<file path="src/rtl/alu_pkg.sv">
// Shared encodings for the ALU sequencer.
// Op codes, FSM states and flag bit positions.
package alu_pkg;

  localparam logic [1:0] OP_ADD = 2'b00;
  localparam logic [1:0] OP_SUB = 2'b01;
  localparam logic [1:0] OP_MUL = 2'b10;
  localparam logic [1:0] OP_RSV = 2'b11;

  typedef enum logic [2:0] {
    ST_IDLE,
    ST_ADD,
    ST_NEG,
    ST_MUL,
    ST_DONE
  } state_t;

  localparam int FLAG_Z = 3;
  localparam int FLAG_N = 2;
  localparam int FLAG_C = 1;
  localparam int FLAG_V = 0;

endpackage

</file>
<file path="src/rtl/rca.sv">
// 8-bit ripple-carry adder, carry-in tied low.
// Exposes sum, carry out and its own ZNCV view.
module rca
  import alu_pkg::*;
(
  input  logic [7:0] a,
  input  logic [7:0] b,
  output logic [7:0] sum,
  output logic       cout,
  output logic [3:0] flags
);

  logic c;

  // bitwise carry chain
  always_comb begin
    c   = 1'b0;
    sum = '0;
    for (int i = 0; i < 8; i++) begin
      sum[i] = a[i] ^ b[i] ^ c;
      c      = (a[i] & b[i]) | (c & (a[i] ^ b[i]));
    end
    cout = c;
  end

  // flags of the plain addition
  always_comb begin
    flags         = '0;
    flags[FLAG_Z] = (sum == 8'd0);
    flags[FLAG_N] = sum[7];
    flags[FLAG_C] = cout;
    flags[FLAG_V] = (a[7] == b[7]) & (sum[7] != a[7]);
  end

endmodule

</file>
<file path="src/rtl/alu_seq_ctrl.sv">
// Multi-cycle ADD/SUB/MUL sequencer around
// one shared ripple adder.
module alu_seq_ctrl
  import alu_pkg::*;
#(
  parameter int WIDTH = 8
) (
  input  logic               CLK,
  input  logic               RST,
  input  logic               in_valid,
  output logic               in_ready,
  input  logic [1:0]         op,
  input  logic [WIDTH-1:0]   operand_a,
  input  logic [WIDTH-1:0]   operand_b,
  output logic               out_valid,
  input  logic               out_ready,
  output logic [2*WIDTH-1:0] result,
  output logic [3:0]         flags,
  output logic               err
);

  localparam int MUL_ITERS = WIDTH;
  localparam int CW = $clog2(MUL_ITERS);

  state_t state, state_nx;

  logic [1:0]         op_q;
  logic [WIDTH-1:0]   a_q, b_q, hi, lo;
  logic [CW-1:0]      cnt;
  logic [2*WIDTH-1:0] res_q;
  logic [3:0]         flg_q;
  logic               err_q;

  logic [WIDTH-1:0]   add_x, add_y, sum;
  logic               cout;
  logic [3:0]         unused_flags;
  logic               is_sub, accept, last_iter;
  logic [WIDTH:0]     mul_cs;
  logic [2*WIDTH-1:0] prod_nx;
  logic [3:0]         alu_flg, mul_flg;

  assign is_sub    = (op_q == OP_SUB);
  assign in_ready  = (state == ST_IDLE) & ~RST;
  assign accept    = in_valid & in_ready;
  assign last_iter = (cnt == CW'(MUL_ITERS - 1));

  assign out_valid = (state == ST_DONE);
  assign result    = res_q;
  assign flags     = flg_q;
  assign err       = err_q;

  rca u_rca (
    .a     (add_x),
    .b     (add_y),
    .sum   (sum),
    .cout  (cout),
    .flags (unused_flags)
  );

  // operand select; hi doubles as t for SUB
  always_comb begin
    add_x = a_q;
    add_y = b_q;
    if (state == ST_NEG) begin
      add_x = ~b_q;
      add_y = WIDTH'(1);
    end else if (state == ST_MUL || is_sub) begin
      add_y = hi;
    end
  end

  // result flags and next shift-add product
  always_comb begin
    alu_flg         = '0;
    alu_flg[FLAG_Z] = (sum == '0);
    alu_flg[FLAG_N] = sum[WIDTH-1];
    alu_flg[FLAG_C] = cout;
    alu_flg[FLAG_V] = is_sub
      ? (a_q[WIDTH-1] != b_q[WIDTH-1]) & (sum[WIDTH-1] != a_q[WIDTH-1])
      : (a_q[WIDTH-1] == b_q[WIDTH-1]) & (sum[WIDTH-1] != a_q[WIDTH-1]);
    mul_cs  = lo[0] ? {cout, sum} : {1'b0, hi};
    prod_nx = {mul_cs, lo[WIDTH-1:1]};
    mul_flg         = '0;
    mul_flg[FLAG_Z] = (prod_nx == '0);
    mul_flg[FLAG_C] = |prod_nx[2*WIDTH-1:WIDTH];
  end

  // state register
  always_ff @(posedge CLK) begin
    if (RST) state <= ST_IDLE;
    else     state <= state_nx;
  end

  // next-state decode
  always_comb begin
    state_nx = state;
    unique case (state)
      ST_IDLE: begin
        if (accept) begin
          unique case (op)
            OP_ADD:  state_nx = ST_ADD;
            OP_SUB:  state_nx = ST_NEG;
            OP_MUL:  state_nx = ST_MUL;
            OP_RSV:  state_nx = ST_DONE;
            default: state_nx = ST_IDLE;
          endcase
        end
      end
      ST_NEG:  state_nx = ST_ADD;
      ST_ADD:  state_nx = ST_DONE;
      ST_MUL:  if (last_iter) state_nx = ST_DONE;
      ST_DONE: if (out_ready) state_nx = ST_IDLE;
      default: state_nx = ST_IDLE;
    endcase
  end

  // operand latch, shift register and result capture
  always_ff @(posedge CLK) begin
    if (RST) begin
      op_q  <= '0;
      a_q   <= '0;
      b_q   <= '0;
      hi    <= '0;
      lo    <= '0;
      cnt   <= '0;
      res_q <= '0;
      flg_q <= '0;
      err_q <= 1'b0;
    end else begin
      unique case (state)
        ST_IDLE: begin
          if (accept) begin
            op_q <= op;
            a_q  <= operand_a;
            b_q  <= operand_b;
            hi   <= '0;
            lo   <= operand_b;
            cnt  <= '0;
            if (op == OP_RSV) begin
              err_q <= 1'b1;
              res_q <= '0;
              flg_q <= '0;
            end
          end
        end
        ST_NEG: hi <= sum;
        ST_ADD: begin
          res_q <= {{WIDTH{1'b0}}, sum};
          flg_q <= alu_flg;
        end
        ST_MUL: begin
          hi  <= prod_nx[2*WIDTH-1:WIDTH];
          lo  <= prod_nx[WIDTH-1:0];
          cnt <= cnt + CW'(1);
          if (last_iter) begin
            res_q <= prod_nx;
            flg_q <= mul_flg;
          end
        end
        ST_DONE: if (out_ready) err_q <= 1'b0;
        default: ;
      endcase
    end
  end

endmodule

</file>
<file path="config.mk">
export PLATFORM = asap7
export DESIGN_NAME = alu_seq_ctrl
export DESIGN_NICKNAME = d
export VERILOG_FILES = /design/src/rtl/alu_pkg.sv /design/src/rtl/rca.sv /design/src/rtl/alu_seq_ctrl.sv
export SDC_FILE = /design/constraint.sdc
export NUM_CORES = 1
export LEC_CHECK = 0
export BUFFER_PORTS_ARGS = -buffer_cell BUFx3_ASAP7_75t_R
export CORE_AREA = 1 1 9.8 18.6
export CORNER = WC
export CTS_BUF_LIST = BUFx16f_ASAP7_75t_R
export CTS_CLUSTER_DIAMETER = 5
export DETAILED_ROUTE_END_ITERATION = 12
export DIE_AREA = 0 0 10.8 19.6
export PLACE_DENSITY_LB_ADDON = 0.3
export SYNTH_ARGS = -nofsm -noshare
export SYNTH_HDL_FRONTEND = slang
export SYNTH_SLANG_ARGS = --single-unit
</file>
<file path="constraint.sdc">
# times in ps, capacitances in fF
create_clock -name CLK -period 1488 [get_ports CLK]
set_input_delay 223.2 -clock CLK [delete_from_list [all_inputs] [get_ports CLK]]
set_output_delay 223.2 -clock CLK [all_outputs]
set_load 5 [all_outputs]
</file>
After elaboration in Yosys (flattened, before gate mapping). Cells that the tools add are included.

Flip-flop bits (word level): 61. Input bits: 22. Logic and storage cells: 114.

Add/subtract/negate cells: 1. Equal/unequal tests: 16. Muxes and demuxes: 28. Bitwise operators: 43. Reductions and logical operators: 16.

Operators with widths (number): 16-bit two-way mux (3); 16-bit one-hot mux with 3 select lines (1); 8-bit two-way mux (5); 8-bit one-hot mux with 3 select lines (1); 1-bit bitwise AND (19); 16-bit zero test (1); 8-bit one-hot mux with 2 select lines (1); 3-bit one-hot mux with 5 select lines (1); 1-bit XOR (15); 3-bit two-way mux (4); 4-bit two-way mux (3); 3-bit one-hot mux with 4 select lines (1); 4-bit one-hot mux with 3 select lines (1); 9-bit two-way mux (1); 8-bit zero test (1); 8-bit NOT (1); 4-bit AND reduction (2); 8-bit OR reduction (1); 1-bit OR (7); 3-bit by 2-bit equality test with 1-bit output (second input constant) (2); 3-bit equality test (second input constant) (2); 3-bit one-hot mux with 2 select lines (1); 2-bit AND reduction (3); 3-bit nonzero test (2); other kinds (16) (25).

Logic depth before layout (Yosys ltp). Gate-level depths: netlist of run 1.

Word-level depth: 23. Gate-level depth with buffers: 26. Mapped depth without buffers: 23.

Cells and area by module. From an unflattened synthesis of run 1, not the netlist that was laid out.

Cells, all modules: 420. Area, all modules: 52.080 um2.

Modules (own cells, without submodules): alu_seq_ctrl (times used 1, cells each 389, area each 48.945 um2, seq. area each 17.788 um2); rca (times used 1, cells each 31, area each 3.135 um2, seq. area each 0.000 um2).

Least setup slack after synthesis of run 1. No wires, ideal clock.

Kind: flip-flop to flip-flop. Start: register state[1]. End: register flg_q[3] (netlist: flags[3]). Arrival: 1023.2 ps. Required time: 1459.9 ps. Setup slack: 436.8 ps. Stages on the path, launching flop included: 25. Path buffers: 3. Clock period less this slack: 1051.2 ps. Cells stage by stage: DFFHQNx1 -> BUFx6f -> OR3x2 -> BUFx2 -> AND3x1 -> AO221x1 -> FAx1 -> INVx1 -> FAx1 -> INVx1 -> FAx1 -> INVx1 -> FAx1 -> INVx1 -> FAx1 -> INVx1 -> FAx1 -> INVx1 -> FAx1 -> BUFx2 -> OR5x1 -> AOI22x1 -> AND5x1 -> OA211x2 -> AO21x2.

Longest elaborated chain between the ends: 23. Elaborated cells between the ends (all ways): 57. Classes of those cells: eq/ne: 6; mux: 6; bitwise: 39; reduce/logical: 6.

Ends and longest elaborated chain: start, declared (line alu_seq_ctrl.sv:25) `state_t state, state_nx;`; start signal, assigned (line alu_seq_ctrl.sv:91) `else state <= state_nx;`; 3-bit by 2-bit equality test with 1-bit output (line alu_seq_ctrl.sv:67, alu_seq_ctrl.sv:130); 1-bit logical OR (line alu_seq_ctrl.sv:67) `end else if (state == ST_MUL || is_sub) begin`; 8-bit two-way mux (line alu_seq_ctrl.sv:67); 8-bit two-way mux (line alu_seq_ctrl.sv:64) `if (state == ST_NEG) begin`; 1-bit bitwise AND / 1-bit XOR (equally long branches) (line rca.sv:21, rca.sv:20); 1-bit bitwise AND (line rca.sv:21) `c = (a[i] & b[i]) | (c & (a[i] ^ b[i]));`; 1-bit OR (line rca.sv:21); 1-bit bitwise AND (line rca.sv:21); (+7 left out); 1-bit bitwise AND (line rca.sv:21); 1-bit OR (line rca.sv:21); 1-bit bitwise AND (line rca.sv:21); 1-bit OR (line rca.sv:21); 9-bit two-way mux (line alu_seq_ctrl.sv:81) `mul_cs = lo[0] ? {cout, sum} : {1'b0, hi};`; 16-bit zero test (line alu_seq_ctrl.sv:84) `mul_flg[FLAG_Z] = (prod_nx == '0);`; 4-bit two-way mux (line alu_seq_ctrl.sv:155) `if (last_iter) begin`; 4-bit one-hot mux with 3 select lines (line alu_seq_ctrl.sv:130) `unique case (state)`; end signal, assigned (line alu_seq_ctrl.sv:149) `flg_q <= alu_flg;`; end signal, assigned (line alu_seq_ctrl.sv:157) `flg_q <= mul_flg;`; end, declared (line alu_seq_ctrl.sv:31) `logic [3:0] flg_q;`.

Several ways; a longest one is shown, not always the timed one. The select of a mux whose other input is x is not followed. A chain may end at the register's enable or synchronous reset.

Worst setup path in the final report of run 1.
Start: register state[2]. End: register flg_q[3] (netlist: flags[3]).

The elaborated chain is that of the path after synthesis.

==> results of run 1 <==
[area by class of cell]
class / instances / area (um2)
clock buffers: 9 / 2.89
clock inverters: 6 / 0.321
fillers: 765 / 91.7
inverters: 55 / 2.48
multi-input cells: 262 / 28.0
flip-flops and latches: 61 / 17.8
well taps: 128 / 3.73
repair buffers: 49 / 4.21
[registers in the layout, summed over array words and instances (netlist names)]
| register | count |
|---|---|
| result | 16 |
| a_q | 8 |
| b_q | 8 |
| hi | 8 |
| lo | 8 |
| flags | 4 |
| cnt | 3 |
| state | 3 |
| op_q | 2 |
| err | 1 |
[layer usage]
layer / GRT usage [%] / vias up / share of wire (%)
M7: 0 / - / 0
M6: 0 / 0 / 0
M5: 3.19 / 0 / 5.2
M4: 1.51 / 50 / 5.5
M3: 14.4 / 157 / 56
M2: 11.7 / 1936 / 33
M1: - / 1434 / -
[report_power, final]
| group | switching [mW] | leakage, nW | internal (mW) |
|---|---|---|---|
| Sequential | 0.00339 | 162 | 0.0449 |
| Clock | 0.0168 | 67.2 | 0.0330 |
| Combinational | 0.0227 | 551 | 0.0182 |
[cell families after synthesis]
kind of cell | after synthesis
compound gates | 128
simple gates | 124
buf+inv | 98
flops | 61
fa+ha+maj | 7
xor+xnor | 3
[how the worst max path moves through the flow]
stage          slack [ps]  cells after the start                    end                   from
2_1_floorplan         437                     24  flags[3]$_SDFFE_PP0P_  state[1]$_SDFFE_PP0P_
3_3_place_gp          334                     23  flags[3]$_SDFFE_PP0P_  state[2]$_SDFFE_PP0P_
3_5_place_dp          316                     23  flags[3]$_SDFFE_PP0P_  state[2]$_SDFFE_PP0P_
4_1_cts               317                     23  flags[3]$_SDFFE_PP0P_  state[2]$_SDFFE_PP0P_
5_1_grt               267                     23  flags[3]$_SDFFE_PP0P_  state[2]$_SDFFE_PP0P_
6_report              312                     23  flags[3]$_SDFFE_PP0P_  state[2]$_SDFFE_PP0P_
[Yosys cell counts, types with 2 or more instances]
cell and n:
AO32x1 4, BUFx6f 2, INVx2 3, AOI21x1 2, NOR2x1 36, AOI211x1 3, OR5x1 2, BUFx2 27
BUFx3 14, OR2x2 9, INVx1 51, AND2x2 15, OA21x2 44, NOR3x1 2, AND5x1 4, NAND2x1 25
XOR2x2 2, OR4x1 3, AO21x1 20, OAI21x1 17, NAND2x2 2, OR3x1 5, AND4x1 2, DFFHQNx1 61
AND3x1 15, FAx1 7, OA211x2 20, AO221x1 15
[through the flow]
| stage | utilization (%) | total power, mW |
|---|---|---|
| finish | 39.3 | 0.140 |
| detailed placement | 37.2 | 0.0907 |
| floorplan | - | 0.0840 |
| CTS | 39.3 | 0.140 |
| global placement | 37.2 | 0.0905 |
| global route | 39.3 | 0.143 |
==> reports/metrics.yaml, run 1 <==
ff2ff_setup_slack_ps: 312
clockRootBuffer: "BUFx16f"
cp_max_fo: 24
start_util_pct: 34.3
clock_path_buffers: 2
synth_ff_type: "DFFHQNx1"
synthSimpleGateAreaFrac_pct: 22.7
layout_common_cells: "61 x DFFHQNx1, 53 x INVx1, 44 x OA21x2, 44 x BUFx3, 36 x NOR2x1"
worst_slack_ps: 312
layout_commonest_cell: "DFFHQNx1"
htree_levels: 3
tightest_slew_ps: 236
r2r_cells: 23
vias_per_cell: 6.28
holdPathEnd: "flags[2]$_SDFFE_PP0P_"
critPathLaunchType: "register"
cts_setup_buffers: 0
synthTopCellsByArea: "DFFHQNx1 34%, OA21x2 8.7%, NOR2x1 6.1%"
dp.cells: 555
async_reset_ff_share_pct: 0
die_y_um: 19.6
yosysTopAreaCellShare_pct: 34.3
syn_to_final_growth_pct: 14.8
maxCapViolations: 0
placementRows: 64
diodes: 0
cp_data_arrival_time_ps: 1219
grt_max_degree: 36
grt_pass1_vias: 3484
route.detailed.wl_per_inst_um: 1.85
holdWs_ps: 86.8
grt_pass1_wl_um: 1690
crit_slowest_cell: "DFFHQNx1"
synth_comb_area_leader: "compound AO/OA/AOI/OAI gates"
io_pins: 45
ctsResizeCount: 0
critPathBufInv: 8
gp_congestion: 0.588
die_area_um2: 212
place_hpwl_um: 829
synth_nets: 450
wirelength_um: 1060
cp_slowest_stage_delay_ps: 123
path_class: "register to register"
period_needed_ps: 1176
powerDensity_nw_per_um2: 2350
layout.nets: 467
postRouteAntennaNets: 0
r2r_end: "flags[3]$_SDFFE_PP0P_"
rsz0062_at_grt: "false"
drv_slew: 0
drcViolationCount: 0
ys_types: 37
yosys.area_share.adder_pct: 2.76
r2r_start: "state[2]$_SDFFE_PP0P_"
coreArea_um2: 151
track_usage_pct: 6.41
worstHoldPathType: "register to register"
syn_inst: 421
critPathCaptureType: "register"
synthXorXnorAreaFrac_pct: 0.929
drt_iter0_markers: 113
wl_m4_um: 58
netlist_area_um2: 51.8
fin_area_um2: 59.5
critical-path-top-delay-family: "simple AND/OR/NAND/NOR gates"
hold_violations: 0
setup-tns-final_ps: 0
yosysTopAreaCell: "DFFHQNx1"
path_cells: "INVx1 -> OR3x2 -> NAND2x1 -> AO221x1 -> FAx1 -> INVx1 -> FAx1 -> INVx1 -> FAx1 -> INVx1 -> FAx1 -> INVx1 -> FAx1 -> INVx1 -> FAx1 -> INVx1 -> FAx1 -> BUFx2 -> OR5x1 -> AOI22x1 -> AND5x1 -> OA211x2 -> AO21x2"
synth-seq-cells: 61
via_count: 3577
clk_latency_ps: 65
dr_wl_m3_um: 590
layout-drive-gt1-share_pct: 37.1
fin_crit_sh_pct: 79.0
cts_made_buffers: 9
firstDrtPassIters: 4
leakage_nw: 780
m2Wirelength_um: 352
clock-sinks: 61
ctsHoldBuffers: 0
skew_ps: 4.80
final_cells: 570
dpl_worst_slack_ps: 316
placed_area_um2: 56.2
cts_tree: "built"
io_buffers: 44
min_path_cells: 1
fmax_mhz: 851
status: "finished clean"
yosysSeqAreaShare_pct: 34.3
finalSetupViolCount: 0
syn_area_per_cell_um2: 0.123
yosysWarnings: 1
holdCritStartpoint: "flags[2]$_SDFFE_PP0P_"
max_slew_margin_pct: 26.2
grt-ovfl-total: 0
synth-compound-area-share_pct: 27.7
die_w_um: 10.8
crit_required_ps: 1532
peakVddDrop_mv: 0.679
clkTransAtPathRegs_ps: 14
(Power assumes the default switching activity.)
==> run 2, diff against run 1 <==
==> constraint.sdc (replaced) <==
# times in ps, capacitances in fF
create_clock -name CLK -period 1180 [get_ports CLK]
set_input_delay 177 -clock CLK [delete_from_list [all_inputs] [get_ports CLK]]
set_output_delay 177 -clock CLK [all_outputs]
set_load 5 [all_outputs]
==> reports/metrics.yaml, run 2 (same netlist as run 1, synthesis figures left out) <==
syn_to_final_growth_pct: 15.7
cp_slowest_stage_delay_ps: 127  # +5 ps
drt_iter0_markers: 84  # -26%
peakVddDrop_mv: 1.01  # +48%
coreArea_um2: 151  # unchanged
layout_common_cells: "61 x DFFHQNx1, 52 x INVx1, 44 x OA21x2, 44 x BUFx3, 36 x NOR2x1"
route.detailed.wl_per_inst_um: 1.84  # -0.57%
clockRootBuffer: "BUFx16f"
utilization_pct: 39.6  # +0.31 points
grt.m4_usage_pct: 2.03  # +0.51 points
cts_tree: "built"
critPathCaptureType: "register"
max_slew_margin_pct: 29.9  # +3.8 points
cp_data_arrival_time_ps: 1112  # -107 ps
finalSetupViolCount: 0  # unchanged
clk_latency_ps: 66  # about the same
tightest_slew_ps: 224  # -12.0 ps
crit_required_ps: 1224  # -307 ps
die_y_um: 19.6  # unchanged
drv_slew: 0  # unchanged
critPathLaunchType: "register"
io_pins: 45  # unchanged
dr_wl_m3_um: 586  # -0.68%
largest_reg_flops: 16  # unchanged
placementRows: 64  # unchanged
grt_pass1_vias: 3415  # -2.0%
postRouteAntennaNets: 0  # unchanged
vias_per_cell: 6.16  # -1.8%
status: "finished clean"
wirelength_um: 1060  # +0.47%
fin_crit_sh_pct: 90.5  # +11 points
worstHoldPathType: "register to register"
clock_path_buffers: 2  # unchanged
skew_ps: 5.78  # +0.975 ps
maxCapViolations: 0  # unchanged
start_util_pct: 34.3  # unchanged
cts_setup_buffers: 0  # unchanged
clkTransAtPathRegs_ps: 13  # about the same
die_w_um: 10.8  # unchanged
setup-tns-final_ps: 0  # unchanged
wl_m4_um: 51  # -12%
path_class: "register to register"
m2Wirelength_um: 369  # +4.8%
fmax_mhz: 936  # +10%
grt_pass1_wl_um: 1690  # unchanged
via_count: 3551  # -0.73%
htree_levels: 3  # unchanged
firstDrtPassIters: 4  # unchanged
grt-ovfl-total: 0  # unchanged
track_usage_pct: 6.46  # +0.043 points
cp_max_fo: 16  # -33%
rsz0062_at_grt: "false"
p_total_uw: 178  # +27%
powerDensity_nw_per_um2: 2970  # +26%
ctsHoldBuffers: 0  # unchanged
hold_violations: 0  # unchanged
place_hpwl_um: 841  # +1.5%
crit_slowest_cell: "DFFHQNx1"
layout-drive-gt1-share_pct: 38.2  # +1.1 points
use_m2_pct: 11.9  # +0.16 points
leakage_nw: 788  # +1.0%
period_needed_ps: 1068  # -108 ps
path_cells: "OR3x2 -> AND3x1 -> AO221x1 -> FAx1 -> INVx1 -> FAx1 -> INVx1 -> FAx1 -> INVx1 -> FAx1 -> INVx1 -> FAx1 -> INVx1 -> FAx1 -> INVx1 -> FAx1 -> BUFx2 -> OR4x1 -> INVx1 -> AND5x1 -> AO32x1 -> AO21x2"
layout_commonest_cell: "DFFHQNx1"
drcViolationCount: 0  # unchanged
diodes: 0  # unchanged
io_buffers: 44  # unchanged
grt_busiest_layer: "M3"
use_m3_pct: 14.1  # -0.27 points
clock-sinks: 61  # unchanged
grt_max_degree: 36  # unchanged
cts_made_buffers: 9  # unchanged
die_area_um2: 212  # unchanged
gp_congestion: 0.575  # -2.3%
layout.nets: 472  # +1.1%
ctsResizeCount: 0  # unchanged
==> run 2: path summary, 6_finish.rpt <==
| path | start | to | slack (ps) | depth (start not counted) |
|---|---|---|---|---|
| setup reg to reg | state[1]$_SDFFE_PP0P_ | flags[3]$_SDFFE_PP0P_ | 112 | 22 |
| setup / recovery | state[1]$_SDFFE_PP0P_ | flags[3]$_SDFFE_PP0P_ | 112 | 22 |
| hold reg to reg | flags[2]$_SDFFE_PP0P_ | flags[2]$_SDFFE_PP0P_ | 88 | 1 |
| hold / removal | flags[2]$_SDFFE_PP0P_ | flags[2]$_SDFFE_PP0P_ | 88 | 1 |
==> run 2: layout make-up <==
cell class	instances	area, um2
inverters	55	2.48
multi-input cells	262	28.0
well taps	128	3.73
clock buffers	9	2.89
flip-flops and latches	61	17.8
repair buffers	54	4.58
fillers	773	91.2
clock inverters	7	0.423
==> run 2: routing by layer <==
layer,part of all wire [%],vias up
M1,-,1445
M2,35,1932
M3,55,131
M4,4.8,43
M5,5.2,0
M6,0,0
M7,0,-
==> run 2: where the power goes <==
group | internal (mW) | switching [mW]
clock | 0.0420 | 0.0220
sequential | 0.0566 | 0.00393
combinational | 0.0237 | 0.0289
==> run 2: per-stage QoR <==
stage / area (um2) / worst slack [ps] / instances / hold WS (ps)
after global routing: 59.9 / 60.8 / 576 / 92.0
after CTS: 59.9 / 108 / 576 / 88.1
after global placement: 56.6 / 116 / 560 / 86.9
final: 59.9 / 112 / 576 / 88.1
after floorplan: 51.8 / 129 / 421 / 82.5
after detailed placement: 56.6 / 106 / 560 / 86.8
==> run 2: critical path: cells and delay by family, from the launching register on <==
| family | cells | cell delay (ps) |
|---|---|---|
| simple gates | 4 | 272 |
| flops | 1 | 127 |
| buf+inv | 8 | 236 |
| compound gates | 3 | 117 |
| fa+ha+maj | 7 | 292 |
==> run 3, diff against run 2 <==
--- a/config.mk
+++ b/config.mk
@@ -5,6 +5,7 @@
 export SDC_FILE = /design/constraint.sdc
 export NUM_CORES = 1
 export LEC_CHECK = 0
+export ABC_AREA = 1
 export BUFFER_PORTS_ARGS = -buffer_cell BUFx3_ASAP7_75t_R
 export CORE_AREA = 1 1 9.8 18.6
 export CORNER = WC
==> reports/metrics.yaml, run 3 <==
syn_area_per_cell_um2: 0.121  # -1.5%
critPathCaptureType: "register"
critPathLaunchType: "register"
dp.cells: 576  # +2.9%
hold_violations: 0  # unchanged
track_usage_pct: 6.99  # +0.54 points
postRouteAntennaNets: 0  # unchanged
gp_congestion: 0.563  # -2.1%
syn_to_final_growth_pct: 16.7
vias_per_cell: 6.04  # -2.1%
setup-tns-final_ps: 0  # unchanged
layout.nets: 488  # +3.4%
start_util_pct: 34.6  # +0.30 points
firstDrtPassIters: 4  # unchanged
rsz0062_at_grt: "false"
die_w_um: 10.8  # unchanged
drcViolationCount: 0  # unchanged
cts_setup_buffers: 0  # unchanged
status: "finished clean"
leakage_nw: 809  # +2.6%
wirelength_um: 1130  # +6.8%
peakVddDrop_mv: 0.957  # -4.9%
largest_reg_flops: 16  # unchanged
yosysTopAreaCellShare_pct: 34.0  # -0.30 points
clkTransAtPathRegs_ps: 14  # about the same
r2r_cells: 23  # +4.5%
io_pins: 45  # unchanged
min_path_cells: 1  # unchanged
cts_tree: "built"
diodes: 0  # unchanged
cp_max_fo: 19  # +3
final_cells: 592  # +2.8%
fin_crit_sh_pct: 90.9  # +0.37 points
placementRows: 64  # unchanged
worstHoldPathType: "register to register"
grt_pass1_vias: 3463  # +1.4%
cp_data_arrival_time_ps: 1114  # about the same
clock-sinks: 61  # unchanged
htree_levels: 3  # unchanged
nFillCells: 781  # +1.0%
finalSetupViolCount: 0  # unchanged
yosysSeqAreaShare_pct: 34.0  # -0.30 points
ys_types: 31  # -16%
die_area_um2: 212  # unchanged
ctsResizeCount: 0  # unchanged
netlist_area_um2: 52.2  # +0.87%
worst_slack_ps: 108  # -4.39 ps
yosysWarnings: 1  # unchanged
layout-drive-gt1-share_pct: 31.7  # -6.5 points
drv_slew: 0  # unchanged
layout_common_cells: "61 x DFFHQNx1, 52 x INVx1, 48 x AO21x1"
grt_max_degree: 42  # +17%
io_buffers: 44  # unchanged
synthTopCellsByArea: "DFFHQNx1 34%, AO21x1 8.0%, OA21x2 8.0%"
die_y_um: 19.6  # unchanged
fmax_mhz: 933  # -0.41%
crit_required_ps: 1221  # -3 ps
async_reset_ff_share_pct: 0  # unchanged
cts_made_buffers: 9  # unchanged
yosysTopAreaCell: "DFFHQNx1"
coreArea_um2: 151  # unchanged
ctsHoldBuffers: 0  # unchanged
clk_latency_ps: 65  # about the same
route.detailed.wl_per_inst_um: 1.92  # +3.9%
dpl_worst_slack_ps: 106  # +0.260 ps
tightest_slew_ps: 216  # -8.69 ps
p_total_uw: 185  # +3.8%
drt_iter0_markers: 84  # unchanged
synthMostInstantiatedCell: "DFFHQNx1"
synth_ff_type: "DFFHQNx1"
skew_ps: 4.87  # -0.913 ps
ys_top_cells_by_count: "61 x DFFHQNx1, 52 x INVx1, 48 x AO21x1"
period_needed_ps: 1072  # +4.39 ps
powerDensity_nw_per_um2: 3030  # +2.0%
place_hpwl_um: 925  # +9.9%
synth_nets: 460  # +2.2%
clock_path_buffers: 2  # unchanged
max_slew_margin_pct: 32.6  # +2.7 points
grt-ovfl-total: 0  # unchanged
layout_commonest_cell: "DFFHQNx1"
via_count: 3574  # +0.65%
clockRootBuffer: "BUFx16f"
maxCapViolations: 0  # unchanged
syn_inst: 431  # +2.4%
synth-seq-cells: 61  # unchanged
grt_pass1_wl_um: 1800  # +6.6%
path_class: "register to register"
-- run 3: kinds of logic (layout without fill, tap and decap cells) --
logic type      count (synthesis)  count (layout)  synth area share (%)
xor+xnor                        2               2                 0.614
fa+ha+maj                       7               7                  2.74
compound gates                152             152                  30.5
simple gates                  117             117                  21.3
flops                          61              61                  34.0
buf+inv                        92             125                  10.8
-- run 3: stage by stage --
stage | util, % | instance area, um2 | hold WS (ps)
after floorplan | - | 52.2 | 82.8
after global placement | 38.0 | 57.4 | 87.5
after detailed placement | 38.0 | 57.4 | 87.6
after CTS | 40.3 | 61.0 | 87.8
after global routing | 40.3 | 61.0 | 92.9
final | 40.3 | 61.0 | 88.3
-- run 3: final timing paths --
path                                            start                    end  slack [ps]
worst max-delay path            state[1]$_SDFFE_PP0P_  flags[3]$_SDFFE_PP0P_         108
worst min register to register  flags[2]$_SDFFE_PP0P_  flags[2]$_SDFFE_PP0P_          88
worst min-delay path            flags[2]$_SDFFE_PP0P_  flags[2]$_SDFFE_PP0P_          88
worst max register to register  state[1]$_SDFFE_PP0P_  flags[3]$_SDFFE_PP0P_         108
-- run 3: routing by layer --
metal,vias up,track usage (%),routed length [um]
M3,148,15.5,630
M6,0,0,0
M2,1921,12.5,366
M1,1449,-,-
M4,56,1.53,54
M7,-,0,0
M5,0,4.19,83
-- run 3: final cells by class --
type	instances	area (um2)	area share, %
multi-input cells	278	28.8	47.3
flip-flops and latches	61	17.8	29.2
repair buffers	49	4.26	6.98
well taps	128	3.73	6.12
clock buffers	10	3.21	5.26
inverters	60	2.84	4.66
clock inverters	6	0.335	0.550
-- run 3: where the power goes --
part           switching [mW]  leakage, nW  total [mW]  internal, mW
sequential            0.00369          160      0.0606        0.0568
clock                  0.0221         74.6      0.0683        0.0462
combinational          0.0333          574      0.0559        0.0221
-- run 3: worst max-delay path, cell delays in order (launching register included) --
cell	delay, ps
DFFHQNx1	143
NOR2x2	91
INVx3	72
NOR2x1	30
AO21x1	44
FAx1	37
INVx1	29
FAx1	35
INVx1	27
FAx1	34
INVx1	27
FAx1	33
INVx1	29
FAx1	36
INVx1	27
FAx1	36
INVx1	29
FAx1	92
NOR2x1	42
OAI22x1	26
NOR2x1	30
AND4x1	53
OAI21x1	20
AOI21x1	19
